**src/rtl/imem_loader.sv**
```systemverilog
// imem_loader: serial byte-stream loader for the instruction memory.
// Assembles little-endian words from a valid/ready byte stream and writes
// them to sequential word addresses from 0, holding the CPU in reset meanwhile.
module imem_loader #(
  parameter int unsigned n = 32,
  parameter int unsigned r = 6
) (
  input  logic         clk,
  input  logic         reset_n,
  input  logic         start,
  input  logic [r:0]   len,
  input  logic         byte_valid,
  input  logic [7:0]   byte_data,
  output logic         byte_ready,
  output logic         mem_we,
  output logic [r-1:0] mem_addr,
  output logic [n-1:0] mem_wdata,
  output logic         busy,
  output logic         done,
  output logic         cpu_hold,
  output logic [r:0]   word_count
);

  localparam int unsigned NB = n / 8;
  localparam int unsigned BW = (NB > 1) ? $clog2(NB) : 1;

  typedef enum logic [1:0] {IDLE, RECV, WRITE, DONE} state_t;

  state_t        state, state_nxt;
  logic [r:0]    len_q;
  logic [r:0]    wc_inc;
  logic [BW-1:0] byte_idx;
  logic          last_byte;

  assign wc_inc    = word_count + (r+1)'(1);
  assign last_byte = (byte_idx == BW'(NB - 1));

  // State register
  always_ff @(posedge clk or negedge reset_n) begin
    if (!reset_n) state <= IDLE;
    else          state <= state_nxt;
  end

  // Next-state logic; all outputs decode from the state register only
  always_comb begin
    state_nxt  = state;
    byte_ready = 1'b0;
    mem_we     = 1'b0;
    busy       = 1'b0;
    done       = 1'b0;
    cpu_hold   = 1'b0;
    case (state)
      IDLE: begin
        if (start) state_nxt = (len == '0) ? DONE : RECV;
      end
      RECV: begin
        byte_ready = 1'b1;
        busy       = 1'b1;
        cpu_hold   = 1'b1;
        if (byte_valid && last_byte) state_nxt = WRITE;
      end
      WRITE: begin
        mem_we    = 1'b1;
        busy      = 1'b1;
        cpu_hold  = 1'b1;
        state_nxt = (wc_inc == len_q) ? DONE : RECV;
      end
      DONE: begin
        done      = 1'b1;
        state_nxt = IDLE;
      end
      default: state_nxt = IDLE;
    endcase
  end

  // Datapath: session setup, byte assembly, address/count advance
  always_ff @(posedge clk or negedge reset_n) begin
    if (!reset_n) begin
      len_q      <= '0;
      word_count <= '0;
      mem_addr   <= '0;
      mem_wdata  <= '0;
      byte_idx   <= '0;
    end else begin
      case (state)
        IDLE: begin
          if (start) begin
            len_q      <= len;
            word_count <= '0;
            mem_addr   <= '0;
            byte_idx   <= '0;
          end
        end
        RECV: begin
          if (byte_valid) begin
            mem_wdata[int'(byte_idx)*8 +: 8] <= byte_data;
            if (!last_byte) byte_idx <= byte_idx + BW'(1);
          end
        end
        WRITE: begin
          word_count <= wc_inc;
          mem_addr   <= mem_addr + r'(1);
          byte_idx   <= '0;
        end
        default: ;
      endcase
    end
  end

endmodule

```
**config.mk**
```make
export PLATFORM = ihp-sg13g2
export DESIGN_NAME = imem_loader
export DESIGN_NICKNAME = d
export VERILOG_FILES = /design/src/rtl/imem_loader.sv
export SDC_FILE = /design/constraint.sdc
export NUM_CORES = 1
export LEC_CHECK = 0
export ABC_AREA = 1
export BUFFER_PORTS_ARGS = -buffer_cell sg13g2_buf_2
export CAP_MARGIN = 20
export CORE_MARGIN = 18
export CORE_UTILIZATION = 29
export DETAILED_ROUTE_END_ITERATION = 16
export SLEW_MARGIN = 20
export SYNTH_ARGS = -nofsm -noshare
export SYNTH_HDL_FRONTEND = slang
export SYNTH_SLANG_ARGS = --single-unit
```
**constraint.sdc**
```tcl
create_clock -name clk -period 1.15 [get_ports clk]
set_input_delay 0.23 -clock clk [delete_from_list [all_inputs] [get_ports clk]]
set_output_delay 0.23 -clock clk [all_outputs]
set_load 0.02 [all_outputs]
```
**After elaboration in Yosys (flattened, before gate mapping)**

Cells that the tools add are included.

- Register bits: 56
- Bits in latches: 0
- Bits in writable memories: 0
- Memory bits (read-only): 0
- Bits of input ports: 19
- Memories: 0

- Add/subtract/negate cells: 4
- $mul: 0
- Div/mod/pow operators: 0
- $lt $le $gt $ge: 0
- Eq/ne operators: 9
- Shift operators: 2
- Mux-type cells: 18
- Bitwise operators: 0
- Reductions and logical operators: 11

Operators by type and width:

| cell | number |
|---|---|
| negator 5 -> 33 bit | 1 |
| variable shift 8 x 33 -> 32 bit (first input constant) | 1 |
| variable part select 8 x 33 -> 32 bit | 1 |
| bitwise mux 32 bit | 1 |
| 2-to-1 mux 2 bit | 7 |
| one-hot mux 7 bit (2 select lines) | 1 |
| one-hot mux 6 bit (2 select lines) | 1 |
| != test 2 bit (second input constant) | 4 |
| one-hot mux 2 bit (4 select lines) | 1 |
| AND reduction 2 bit | 4 |
| adder 7 x 1 -> 7 bit (second input constant) | 1 |
| == test 7 bit | 1 |
| logical NOT 7 bit | 1 |
| 2-to-1 mux 7 bit | 1 |
| adder 6 x 1 -> 6 bit (second input constant) | 1 |
| == test 2 bit (second input constant) | 3 |
| 2-to-1 mux 6 bit | 1 |
| one-hot mux 2 bit (3 select lines) | 1 |
| 2-to-1 mux 1 bit | 4 |
| AND reduction 4 bit | 1 |
| nonzero test 3 bit | 1 |
| adder 2 x 1 -> 2 bit (second input constant) | 1 |
| == test 2 x 1 -> 1 bit (second input constant) | 1 |
| logical NOT 2 bit | 1 |
| other kinds (3) | 3 |

**Depth between registers and ports, before layout**

Gate-level depths: netlist (run 1).

- Depth after elaboration: 4
- Depth in mapped cells: 13

**Least setup slack after synthesis (run 1)**

OpenSTA, ideal clock, no wires.

- Kind: register -> register
- Start point: register word_count[0]
- End point: register state[1]
- Library setup time: 0.120 ns
- Arrival: 1.025 ns
- Data required time: 1.030 ns
- Slack: 0.006 ns
- Cell stages (with the launch flop): 12
- Path buffers: 1
- Period minus slack after synthesis: 1.144 ns
- Cells stage by stage: dfrbpq_1 > buf_8 > nand3_1 > nor2_2 > nand2_1 > nand2_1 > nand2_1 > xnor2_1 > nand2_1 > nor2_1 > nor2b_1 > nor2b_1

- Word-level cells in the longest chain between the ends: 4

Ends and longest elaborated chain:

| element | RTL line | source |
|---|---|---|
| from (decl) | 21 | `output logic [r:0] word_count` |
| from (signal assigned) | 101 | `word_count <= wc_inc;` |
| adder 7 x 1 -> 7 bit | 35 | `assign wc_inc = word_count + (r+1)'(1);` |
| == test 7 bit | 66 | `state_nxt = (wc_inc == len_q) ? DONE : RECV;` |
| 2-to-1 mux 2 bit | 66 |  |
| one-hot mux 2 bit (4 select lines) | 52 | `case (state)` |
| to (signal assigned) | 41 | `else state <= state_nxt;` |
| to (decl) | 29 | `state_t state, state_nxt;` |

No other way between the ends.
A chain may end at the register's enable or synchronous reset.

**Worst setup path in the final report (run 1)**

- Start point: register word_count[1]
- End point: register state[1]

Same word-level chain as after synthesis.

==> results of run 1 <==
## area by class of cell
class,count,area share (%)
clock buffers,9,2.343
multi-input cells,173,27.07
inverters,31,3.157
repair buffers,108,18.13
flip-flops and latches,56,49.30
## worst reg2reg max path, stage delays in order (launching register included)
cell	delay, ns
dfrbpq_2	0.21
nand3_1	0.13
nor2_2	0.09
nand2_1	0.10
nand2_1	0.05
nand2_1	0.07
xnor2_1	0.10
nand2_1	0.07
nor2_1	0.06
nor2b_1	0.04
nor2b_1	0.05
## power breakdown
part | internal, mW | switching (mW)
sequential | 3.72 | 0.304
combinational | 0.989 | 1.34
clock | 0.289 | 0.396
total | 5.00 | 2.04
## final timing paths
check / from / to / slack, ns
worst max-delay path: word_count[1]$_DFFE_PN0P_ / state[1]$_DFFE_PN0P_ / 0.07
worst min-delay path: len[2] / len_q[2]$_DFFE_PN0P_ / 0.20
worst max register to register: word_count[1]$_DFFE_PN0P_ / state[1]$_DFFE_PN0P_ / 0.07
worst min register to register: mem_wdata[4]$_DFFE_PN0P_ / mem_wdata[4]$_DFFE_PN0P_ / 0.30
max in group asynchronous: reset_n / mem_wdata[15]$_DFFE_PN0P_ / 0.55
min in group asynchronous: reset_n / mem_wdata[12]$_DFFE_PN0P_ / 0.26
## metal layers
metal	share of wire (%)	global-route usage, %	up-vias
Metal3	50	9.424	24
Metal5	0	0	-
Metal4	0.71	0	0
Metal2	50	11.19	964
Metal1	-	-	1132
## repair_timing
action                     in CTS  in global routing
setup buffers                   2                  3
pin swaps                       1                  2
gates resized for setup         2                 18
setup endpoints to repair       3                 12
## state kept, by name, summed over array words and instances, names as in the netlist
register and cells:
mem_addr 6, byte_idx 2, len_q 7, mem_wdata 32, state 2, word_count 7
## cell families (layout without fill, tap and decap cells)
logic type      Yosys count  after routing  synth area share (%)
mux                       3              3                 1.202
flops                    56             56                 60.58
compound gates           58             58                 11.70
xor+xnor                  4              4                 1.282
simple gates            108            108                 18.83
buf+inv                  43            148                 6.410
## layout by cell type (no fill, tap or decap)
master,n
dfrbpq_1,53
nand3_1,13
buf_1,26
nor2_2,3
buf_2,76
nor4_1,2
xnor2_1,4
nand2_2,3
nand2_1,52
o21ai_1,35
a21o_1,1
nor2b_1,2
mux2_1,3
nand2b_1,4
dfrbpq_2,3
a21oi_1,22
buf_8,5
nor3_2,1
inv_2,4
buf_4,10
inv_1,27
nor2_1,25
nand4_1,3
## through the flow
stage	total power, mW	hold WS, ns	cell area, µm²	util [%]
after floorplan	5.244	0.2798	4529	-
after global placement	6.120	0.2782	5305	35.28
after detailed placement	6.181	0.2851	5305	35.28
after CTS	6.890	0.1754	5454	36.27
after global routing	7.449	0.1807	5576	37.08
final	7.037	0.1971	5576	37.08
==> summary.txt, run 1 <==
Floorplanning
  – Core area: 0.01504 mm²
  – Tapcells: 0
  – Die area: 0.02591 mm²
  – Initial Util: 30.12%
  – Die height: 161.0 µm
  – X dimension of the die: 161.0 µm
  – Number of placed I/O pins: 69
  – Number of placement rows: 32

STA
  – Part of the cycle the worst path needs: 93.62%
  – Remaining max-slew budget at the tightest pin: 90.35%
  – Final total negative setup slack: 0 ns
  – Highest Clock Rate: 0.9288 GHz
  – Hold Violations, Final: 0
  – Number of max-fanout violations in the final report: 0
  – Setup violation total in the final timing report: 0
  – Final critical-path setup slack: 0.07334 ns
  – Final min period: 1.077 ns
  – RSZ-0062 raised after global routing: yes
  – Worst Tran Pin Value: 0.2420 ns
  – Final Slew Violations: 0
  – Final worst clock skew: 0.005689 ns

Placed design
  – DPL Wire Length: 7748 µm
  – Cell count after placement: 363
  – Weighted congestion at the end of routability-driven global placement: 0.5547
  – Count of input and output buffers: 68
  – Worst-case setup slack after placement: 0.02350 ns

Cells and area
  – Storage element area: 0.002749 mm²
  – Fraction of final layout cells with drive strength greater than 1: 27.85%
  – Filler cell count in the final layout: 1003
  – Nets: 398
  – Antenna Cells: 0
  – Final cell count without fillers: 377
  – Area growth syn-to-layout: 23.12%
  – Area taken by multi-input logic gates: 0.001510 mm²

Yosys
  – Cell area after synthesis: 0.004529 mm²
  – Top cells by area, synth: dfrbpq_1 61%, nand2_1 8.7%, o21ai_1 7.0%, a21oi_1 4.4%, nor2_1 4.0%
  – Warning count from the yosys run: 1
  – Sequential element share of the synthesized area: 60.58%
  – Unique cell type count in the Yosys netlist: 21
  – Ys flop type: dfrbpq_1
  – Synth Net Count: 291
  – Cell types with the highest counts after synthesis: 56 x dfrbpq_1, 54 x nand2_1, 35 x o21ai_1
  – Number of instances in the synthesized netlist: 272
  – Most instantiated library cell after synthesis: dfrbpq_1
  – Fraction of synthesized cell area taken by the top area cell type: 60.58%
  – Yosys reg bits: 56
  – Mean Syn Cell Area: 16.65 µm²
  – Biggest area consumer among synthesized cells: dfrbpq_1

Routing
  – Via count: 2120
  – Vias per inst: 5.623
  – Detail Route Metal4 WL: 69 µm
  – Detail-routed net length per standard cell: 25.78 µm
  – DRC violation count after routing: 0
  – WL Metal3: 4837 µm
  – DR pass1 iterations: 4
  – Count of antenna-violating nets left after detailed routing: 0
  – Routed length on Metal2: 4812 µm
  – Wirelength, routed: 9719 µm
  – Initial drt markers: 94

CTS
  – Total clock sinks: 56
  – TritonCTS clock tree: done
  – Number of buffers inserted by hold repair at cts: 0
  – Bufs on Longest Clock Path: 2
  – Clock latency on the worst-skew pair: 0.23 ns
  – TritonCTS buffer count: 9
  – # H-tree levels: 3
  – Reg clk slew, reported paths: 0.05 ns
  – Root Buffer: buf_4

Worst setup path
  – Kind of end point of the critical path: register
  – Peak per-stage delay on the critical path: 0.21 ns
  – Worst path top cell family by delay: simple AND/OR/NAND/NOR gates
  – Crit path buffers/inverters: 0
  – Kind of start point of the critical path: register
  – Data arrival at the endpoint of the critical path: 1.19 ns
  – Most common cell on crit path: nand2_1
  – CP max stage cell: dfrbpq_2
  – Peak fanout along the critical path: 5
  – Crit path cell chain: nand3_1 -> nor2_2 -> nand2_1 -> nand2_1 -> nand2_1 -> xnor2_1 -> nand2_1 -> nor2_1 -> nor2b_1 -> nor2b_1
  – Critical path type: register to register
  – Data required, critical path: 1.27 ns
  – Path depth of the worst reg2reg path: 10
  – Cell depth of the worst setup path: 10

Power and ir drop
  – Power per cell area: 1262 mW/mm²
  – Worst voltage drop across the vdd grid: 9863 µV
  – Leak pwr: 611.1 nW

Global route
  – First-pass GRT wire length: 14750 µm
  – Aggregate global routing overflow: 0
  – Maximum number of pins on one net before global-route repair: 9
  – Total global routing track utilization: 5.115%
  – Antenna violations before repair: 0
  – Number of global-route vias before repair: 2271

Status
  – Result of the run: finished clean

Job
  – Number of maximum-capacitance violations: 0

Worst hold path
  – Path category of the worst min-delay check: input pin to register
  – Hold-critical path depth: 3
Power figures use the tool's default switching activity.
==> run 2: changes to the inputs <==
Clock period 1.15 ns to 1.1 ns, I/O delays scaled along.
==> summary.txt, run 2 (synthesis gave the netlist of run 1 again) <==
Worst setup path
  – Critical path type: register to register (unchanged)
  – Beginning of the worst register-to-register path: word_count[1]$_DFFE_PN0P_ (unchanged)
  – Kind of start point of the critical path: register (unchanged)
  – Crit path buffers/inverters: 2 (was 0)
  – Peak fanout along the critical path: 4 (was 5)
  – Worst path top cell family by delay: simple AND/OR/NAND/NOR gates (unchanged)
  – Capture point of the critical path: state[1]$_DFFE_PN0P_ (unchanged)
  – Data arrival at the endpoint of the critical path: 1.25 ns (was 1.19 ns)
  – Endpoint of the worst-slack reg-to-reg timing path: state[1]$_DFFE_PN0P_ (unchanged)
  – FF-to-FF setup slack: -0.03 ns (was 0.07 ns)
  – Cell depth of the worst setup path: 12 (was 10)
  – Peak per-stage delay on the critical path: 0.20 ns (was 0.21 ns)
  – CP max stage cell: dfrbpq_2 (unchanged)
  – Kind of end point of the critical path: register (unchanged)
  – Data required, critical path: 1.22 ns (was 1.27 ns)
  – Crit path cell chain: buf_1 -> nand4_1 -> buf_2 -> nand2b_1 -> nand2_2 -> nand2_1 -> nand2_1 -> nor2_1 -> nand2_1 -> nor2_1 -> nor2b_1 -> nor2b_1 (was nand3_1 -> nor2_2 -> nand2_1 -> nand2_1 -> nand2_1 -> xnor2_1 -> nand2_1 -> nor2_1 -> nor2b_1 -> nor2b_1)
  – First element of the critical path: word_count[1]$_DFFE_PN0P_ (unchanged)
  – Path depth of the worst reg2reg path: 12 (was 10)
  – Most common cell on crit path: nand2_1 (unchanged)

Cells and area
  – Top flop regs: mem_wdata x32, len_q x7, word_count x7 (unchanged)
  – Nets: 413 (was 398)
  – Commonest non-fill, non-tap cell in the layout: buf_2 (unchanged)
  – Antenna Cells: 0 (unchanged)
  – Final standard cell utilization of the core: 38.39% (was 37.08%)
  – Design Area, Final: 0.005773 mm² (was 0.005576 mm²)
  – Largest register FFs: 32 (unchanged)
  – Final cell count without fillers: 399 (was 377)
  – Fraction of final layout cells with drive strength greater than 1: 28.07% (was 27.85%)
  – Area growth syn-to-layout: 27.48% (was 23.12%)
  – Largest register by flop count: mem_wdata (unchanged)
  – Commonest cells after routing, fill and taps aside: 74 x buf_2, 51 x dfrbpq_1, 47 x nand2_1, 47 x buf_1, 35 x o21ai_1 (was 76 x buf_2, 53 x dfrbpq_1, 52 x nand2_1, 35 x o21ai_1, 27 x inv_1)

STA
  – Final total negative setup slack: -0.02733 ns (was 0 ns)
  – Number of max-fanout violations in the final report: 0 (unchanged)
  – Highest Clock Rate: 0.8871 GHz (was 0.9288 GHz)
  – Final min period: 1.127 ns (was 1.077 ns)
  – Worst hold margin: 0.1710 ns (was 0.1971 ns)
  – Final worst clock skew: 0.007166 ns (was 0.005689 ns)
  – Part of the cycle the worst path needs: 102.5% (was 93.62%)
  – Final critical-path setup slack: -0.02733 ns (was 0.07334 ns)
  – Remaining max-slew budget at the tightest pin: 90.99% (was 90.35%)
  – Final Slew Violations: 0 (unchanged)
  – Setup violation total in the final timing report: 1 (was 0)
  – Worst Tran Pin Value: 0.2259 ns (was 0.2420 ns)
  – RSZ-0062 raised after global routing: yes (unchanged)
  – Hold Violations, Final: 0 (unchanged)

Power and ir drop
  – Register share of total power: 56.1% (was 57.2%)
  – Part of the total power dissipated in the clock network: 10.8% (was 9.7%)
  – Tot Pwr: 7.509 mW (was 7.037 mW)
  – Worst voltage drop across the vdd grid: 15760 µV (was 9863 µV)
  – Net switching power of the design: 2.157 mW (was 2.040 mW)
  – Part of the power in combinational logic: 33.1% (about the same)
  – Internal Pwr Total: 5.352 mW (was 4.997 mW)
  – Power per cell area: 1301 mW/mm² (was 1262 mW/mm²)
  – Fraction of power spent switching nets: 28.72% (was 28.99%)
  – Leak pwr: 604.8 nW (was 611.1 nW)

CTS
  – Clock latency on the worst-skew pair: 0.24 ns (was 0.23 ns)
  – TritonCTS clock tree: done (unchanged)
  – # H-tree levels: 3 (unchanged)
  – Total clock sinks: 56 (unchanged)
  – Bufs on Longest Clock Path: 2 (unchanged)
  – TritonCTS buffer count: 9 (unchanged)
  – Root Buffer: buf_4 (unchanged)
  – Reg clk slew, reported paths: 0.06 ns (was 0.05 ns)

Floorplanning
  – Initial Util: 30.12% (unchanged)
  – Die height: 161.0 µm (unchanged)
  – X dimension of the die: 161.0 µm (unchanged)
  – Die area: 0.02591 mm² (unchanged)
  – Number of placed I/O pins: 69 (unchanged)
  – Core area: 0.01504 mm² (unchanged)
  – Tapcells: 0 (unchanged)
  – Number of placement rows: 32 (unchanged)

Placed design
  – Worst-case setup slack after placement: -0.02273 ns (was 0.02350 ns)
  – Count of input and output buffers: 68 (unchanged)
  – Placement Cell Area: 0.005354 mm² (was 0.005305 mm²)
  – DPL Wire Length: 7849 µm (was 7748 µm)
  – Weighted congestion at the end of routability-driven global placement: 0.5468 (was 0.5547)
  – Cell count after placement: 368 (was 363)

Global route
  – First-pass GRT wire length: 14780 µm (was 14750 µm)
  – Number of global-route vias before repair: 2232 (was 2271)
  – Antenna violations before repair: 0 (unchanged)
  – Maximum number of pins on one net before global-route repair: 9 (unchanged)
  – Aggregate global routing overflow: 0 (unchanged)
  – Total global routing track utilization: 5.057% (was 5.115%)

Routing
  – Wirelength, routed: 9829 µm (was 9719 µm)
  – Initial drt markers: 79 (was 94)
  – Detail-routed net length per standard cell: 24.63 µm (was 25.78 µm)
  – DR pass1 iterations: 4 (unchanged)
  – Via count: 2196 (was 2120)
  – DRC violation count after routing: 0 (unchanged)
  – Vias per inst: 5.504 (was 5.623)
  – Count of antenna-violating nets left after detailed routing: 0 (unchanged)

Job
  – Number of maximum-capacitance violations: 0 (unchanged)

Status
  – Result of the run: complete, but fails checks (was finished clean)
  – Failing checks: setup timing

Worst hold path
  – Path category of the worst min-delay check: input pin to register (unchanged)
run 2: cell count changes in the layout (fill, tap and decap cells not counted), moves of 3 or more:
| cell | change |
|---|---|
| buf_4 | +3 |
| buf_1 | +21 |
| nand2_2 | +5 |
| nand2_1 | -5 |
run 2: per-layer routing:
metal   track usage (%)  wire, µm
Metal4                0       132
Metal2            11.51      4926
Metal5                0         0
Metal3            8.981      4771
run 2: worst min-delay path by stage:
stage                                          from                         to  slack, ns  cells past startpoint
final                                        len[5]       len_q[5]$_DFFE_PN0P_       0.17                      3
after global routing                         len[2]       len_q[2]$_DFFE_PN0P_       0.15                      3
after CTS                                    len[5]       len_q[5]$_DFFE_PN0P_       0.16                      3
after detailed placement  mem_wdata[12]$_DFFE_PN0P_  mem_wdata[12]$_DFFE_PN0P_       0.28                      2
after global placement     mem_wdata[7]$_DFFE_PN0P_   mem_wdata[7]$_DFFE_PN0P_       0.28                      2
after floorplan                len_q[2]$_DFFE_PN0P_       len_q[2]$_DFFE_PN0P_       0.28                      2
run 2: area by class of cell:
type / count / area, µm²
clock buffer: 16 / 181.4
multi-input combinational: 173 / 1524
timing repair buffer: 123 / 1138
sequential: 56 / 2752
fill: 969 / 9264
inverter: 31 / 177.8
run 2: worst reg2reg max path, delay by kind of cell, from the launching register on:
family | cells | stage delay [ns]
DFF | 1 | 0.20
buffers and inverters | 2 | 0.20
and+or+nand+nor | 10 | 0.62
run 2: power groups by stage:
stage	sequential (mW)	combinational [mW]	clock (mW)
2_1_floorplan	4.54	0.952	0
5_1_grt	4.29	2.74	0.902
6_report	4.21	2.48	0.812
3_5_place_dp	4.25	2.27	0
3_3_place_gp	4.24	2.21	0
4_1_cts	4.22	2.40	0.837
run 2: what timing repair did:
action                     in CTS  in global routing
resized for setup              15                 12
hold buffers                    0                  0
setup buffers                   3                 12
pin swaps                       5                  9
setup endpoints to repair       4                 21
==> run 3: changes to the inputs <==
Settings changed: ABC_AREA 1 to default, CORE_MARGIN 18 to 20.
==> summary.txt, run 3 <==
Floorplanning
  – Core area: 0.01533 mm² (was 0.01504 mm²)
  – Die height: 167.2 µm (was 161.0 µm)
  – Die area: 0.02797 mm² (was 0.02591 mm²)
  – Number of placed I/O pins: 69 (unchanged)
  – X dimension of the die: 167.2 µm (was 161.0 µm)
  – Initial Util: 30.63% (was 30.12%)
  – Tapcells: 0 (unchanged)
  – Number of placement rows: 32 (unchanged)

Power and ir drop
  – Worst voltage drop across the vdd grid: 16230 µV (was 15760 µV)
  – Tot Pwr: 7.332 mW (was 7.509 mW)
  – Power per cell area: 1278 mW/mm² (was 1301 mW/mm²)
  – Leak pwr: 632.3 nW (was 604.8 nW)

Yosys
  – Most instantiated library cell after synthesis: dfrbpq_1 (unchanged)
  – Cell types with the highest counts after synthesis: 56 x dfrbpq_1, 42 x mux2_1, 17 x inv_1 (was 56 x dfrbpq_1, 54 x nand2_1, 35 x o21ai_1)
  – Unique cell type count in the Yosys netlist: 30 (was 21)
  – Yosys reg bits: 56 (unchanged)
  – Biggest area consumer among synthesized cells: dfrbpq_1 (unchanged)
  – Fraction of synthesized cell area taken by the top area cell type: 58.43% (was 60.58%)
  – Synth Net Count: 238 (was 291)
  – Mean Syn Cell Area: 21.44 µm² (was 16.65 µm²)
  – Number of instances in the synthesized netlist: 219 (was 272)
  – Ys flop type: dfrbpq_1 (unchanged)
  – Sequential element share of the synthesized area: 58.43% (was 60.58%)
  – Warning count from the yosys run: 1 (unchanged)
  – Top cells by area, synth: dfrbpq_1 58%, mux2_1 16%, a22oi_1 2.3%, a21o_1 2.2%, inv_1 2.0% (was dfrbpq_1 61%, nand2_1 8.7%, o21ai_1 7.0%, a21oi_1 4.4%, nor2_1 4.0%)
  – Cell area after synthesis: 0.004696 mm² (was 0.004529 mm²)

Cells and area
  – Top flop regs: mem_wdata x32, len_q x7, word_count x7 (unchanged)
  – Design Area, Final: 0.005737 mm² (was 0.005773 mm²)
  – Antenna Cells: 0 (unchanged)
  – Nets: 346 (was 413)
  – Fraction of final layout cells with drive strength greater than 1: 30.46% (was 28.07%)
  – Final cell count without fillers: 325 (was 399)
  – Commonest non-fill, non-tap cell in the layout: buf_2 (unchanged)
  – Largest register FFs: 32 (unchanged)
  – Area growth syn-to-layout: 22.18% (was 27.48%)
  – Final standard cell utilization of the core: 37.43% (was 38.39%)
  – Commonest cells after routing, fill and taps aside: 73 x buf_2, 52 x dfrbpq_1, 42 x mux2_1, 24 x buf_1, 16 x inv_1 (was 74 x buf_2, 51 x dfrbpq_1, 47 x nand2_1, 47 x buf_1, 35 x o21ai_1)
  – Largest register by flop count: mem_wdata (unchanged)

Worst setup path
  – CP max stage cell: dfrbpq_2 (unchanged)
  – Peak per-stage delay on the critical path: 0.20 ns (about the same)
  – Kind of end point of the critical path: output port (was register)
  – FF-to-FF setup slack: 0.07 ns (was -0.03 ns)
  – Path depth of the worst reg2reg path: 5 (was 12)
  – Peak fanout along the critical path: 4 (unchanged)
  – Data arrival at the endpoint of the critical path: 0.81 ns (was 1.25 ns)
  – First element of the critical path: state[1]$_DFFE_PN0P_ (was word_count[1]$_DFFE_PN0P_)
  – Worst path top cell family by delay: buffers and inverters (was simple AND/OR/NAND/NOR gates)
  – Kind of start point of the critical path: register (unchanged)
  – Cell depth of the worst setup path: 4 (was 12)
  – Crit path cell chain: nand2b_2 -> inv_1 -> buf_1 -> buf_2 (was buf_1 -> nand4_1 -> buf_2 -> nand2b_1 -> nand2_2 -> nand2_1 -> nand2_1 -> nor2_1 -> nand2_1 -> nor2_1 -> nor2b_1 -> nor2b_1)
  – Critical path type: register to output port (was register to register)
  – Endpoint of the worst-slack reg-to-reg timing path: state[1]$_DFFE_PN0P_ (unchanged)
  – Beginning of the worst register-to-register path: word_count[2]$_DFFE_PN0P_ (was word_count[1]$_DFFE_PN0P_)
  – Capture point of the critical path: byte_ready (was state[1]$_DFFE_PN0P_)
  – Data required, critical path: 0.88 ns (was 1.22 ns)
  – Crit path buffers/inverters: 3 (was 2)

Routing
  – Initial drt markers: 82 (was 79)
  – Vias per inst: 6.083 (was 5.504)
  – Via count: 1977 (was 2196)
  – DR pass1 iterations: 4 (unchanged)
  – Count of antenna-violating nets left after detailed routing: 0 (unchanged)
  – DRC violation count after routing: 0 (unchanged)
  – Detail-routed net length per standard cell: 30.51 µm (was 24.63 µm)
  – Wirelength, routed: 9915 µm (was 9829 µm)

Placed design
  – DPL Wire Length: 7847 µm (was 7849 µm)
  – Weighted congestion at the end of routability-driven global placement: 0.4964 (was 0.5468)
  – Count of input and output buffers: 68 (unchanged)
  – Cell count after placement: 312 (was 368)
  – Placement Cell Area: 0.005528 mm² (was 0.005354 mm²)

STA
  – Highest Clock Rate: 0.9672 GHz (was 0.8871 GHz)
  – Final worst clock skew: 0.006940 ns (was 0.007166 ns)
  – Final total negative setup slack: 0 ns (was -0.02733 ns)
  – Number of max-fanout violations in the final report: 0 (unchanged)
  – Remaining max-slew budget at the tightest pin: 89.67% (was 90.99%)
  – Hold Violations, Final: 0 (unchanged)
  – Setup violation total in the final timing report: 0 (was 1)
  – Worst Tran Pin Value: 0.2591 ns (was 0.2259 ns)
  – Final min period: 1.034 ns (was 1.127 ns)
  – Final Slew Violations: 0 (unchanged)
  – Part of the cycle the worst path needs: 93.99% (was 102.5%)

Global route
  – GR Layer Usage Metal3: 6.939% (was 8.981%)
  – Maximum number of pins on one net before global-route repair: 9 (unchanged)
  – Global routing Metal2 resource utilization: 12.91% (was 11.51%)
  – Total global routing track utilization: 4.786% (was 5.057%)
  – Antenna violations before repair: 0 (unchanged)
  – First-pass GRT wire length: 14730 µm (was 14780 µm)
  – Number of global-route vias before repair: 1984 (was 2232)
  – Metal4 Use GR: 0% (unchanged)
  – Aggregate global routing overflow: 0 (unchanged)
  – Top Usage Layer GRT: Metal2 (unchanged)

CTS
  – Clock latency on the worst-skew pair: 0.23 ns (was 0.24 ns)
  – # H-tree levels: 3 (unchanged)
  – Reg clk slew, reported paths: 0.05 ns (was 0.06 ns)
  – TritonCTS clock tree: done (unchanged)
  – Total clock sinks: 56 (unchanged)
  – Root Buffer: buf_4 (unchanged)
  – Number of buffers inserted by hold repair at cts: 0 (unchanged)
  – TritonCTS buffer count: 9 (unchanged)
  – Bufs on Longest Clock Path: 2 (unchanged)

Worst hold path
  – Path category of the worst min-delay check: input pin to register (unchanged)
  – Start point of the worst min-delay path: len[4] (was len[5])

Status
  – Result of the run: finished clean (was complete, but fails checks)

Job
  – Number of maximum-capacitance violations: 0 (unchanged)
run 3: cell types whose count changed after synthesis, sizes merged, moves of 14 or more:
| cell | before | now |
|---|---|---|
| a21oi | 22 | 4 |
| inv | 31 | 17 |
| mux2 | 3 | 42 |
| nand2 | 55 | 8 |
| nor2 | 28 | 5 |
| o21ai | 35 | 9 |
run 3: worst min-delay path by stage:
| stage | endpoint | slack [ns] | cells after the start |
|---|---|---|---|
| after floorplan | len_q[2]$_DFFE_PN0P_ | 0.31 | 1 |
| after global placement | mem_wdata[15]$_DFFE_PN0P_ | 0.31 | 1 |
| after detailed placement | mem_addr[3]$_DFFE_PN0P_ | 0.31 | 1 |
| after CTS | len_q[4]$_DFFE_PN0P_ | 0.17 | 2 |
| after global routing | len_q[4]$_DFFE_PN0P_ | 0.16 | 2 |
| final | len_q[4]$_DFFE_PN0P_ | 0.18 | 2 |
run 3: power by group:
group	switching (mW)	internal, mW
logic	1.18	1.16
clock network	0.428	0.303
registers	0.374	3.88
total	1.98	5.35
run 3: cells by family after synthesis:
family                    share of synthesized area (%)
DFF                                               58.43
xor gates and xnor gates                          1.546
buffers and inverters                             3.594
AOI/OAI and AO/OA                                 7.295
and+or+nand+nor                                   12.91
muxes                                             16.23
run 3: cell type report:
type,instances,area (µm²)
flip-flops and latches,56,2751
repair buffers,104,974.3
fillers,964,9591
multi-input cells,139,1784
inverters,17,97.98
clock buffers,9,130.6
run 3: per-layer routing:
metal | routed length (µm) | up-vias
Metal3 | 3928 | 37
Metal4 | 194 | 0
Metal5 | 0 | -
Metal1 | - | 1036
Metal2 | 5791 | 904
run 3: what timing repair did:
item                                    4_1_cts  5_1_grt
endpoints found under the setup margin        4        6
resized for setup                             5        8
hold endpoints to repair                      0        0
setup buffers                                 2        2
run 3: metrics by stage:
step           hold WS, ns  setup WS, ns
5_1_grt             0.1610    -0.0003445
2_1_floorplan       0.3071       0.05476
4_1_cts             0.1747      0.003075
3_5_place_dp        0.3088       0.02800
3_3_place_gp        0.3082       0.06999
6_report            0.1823       0.06611
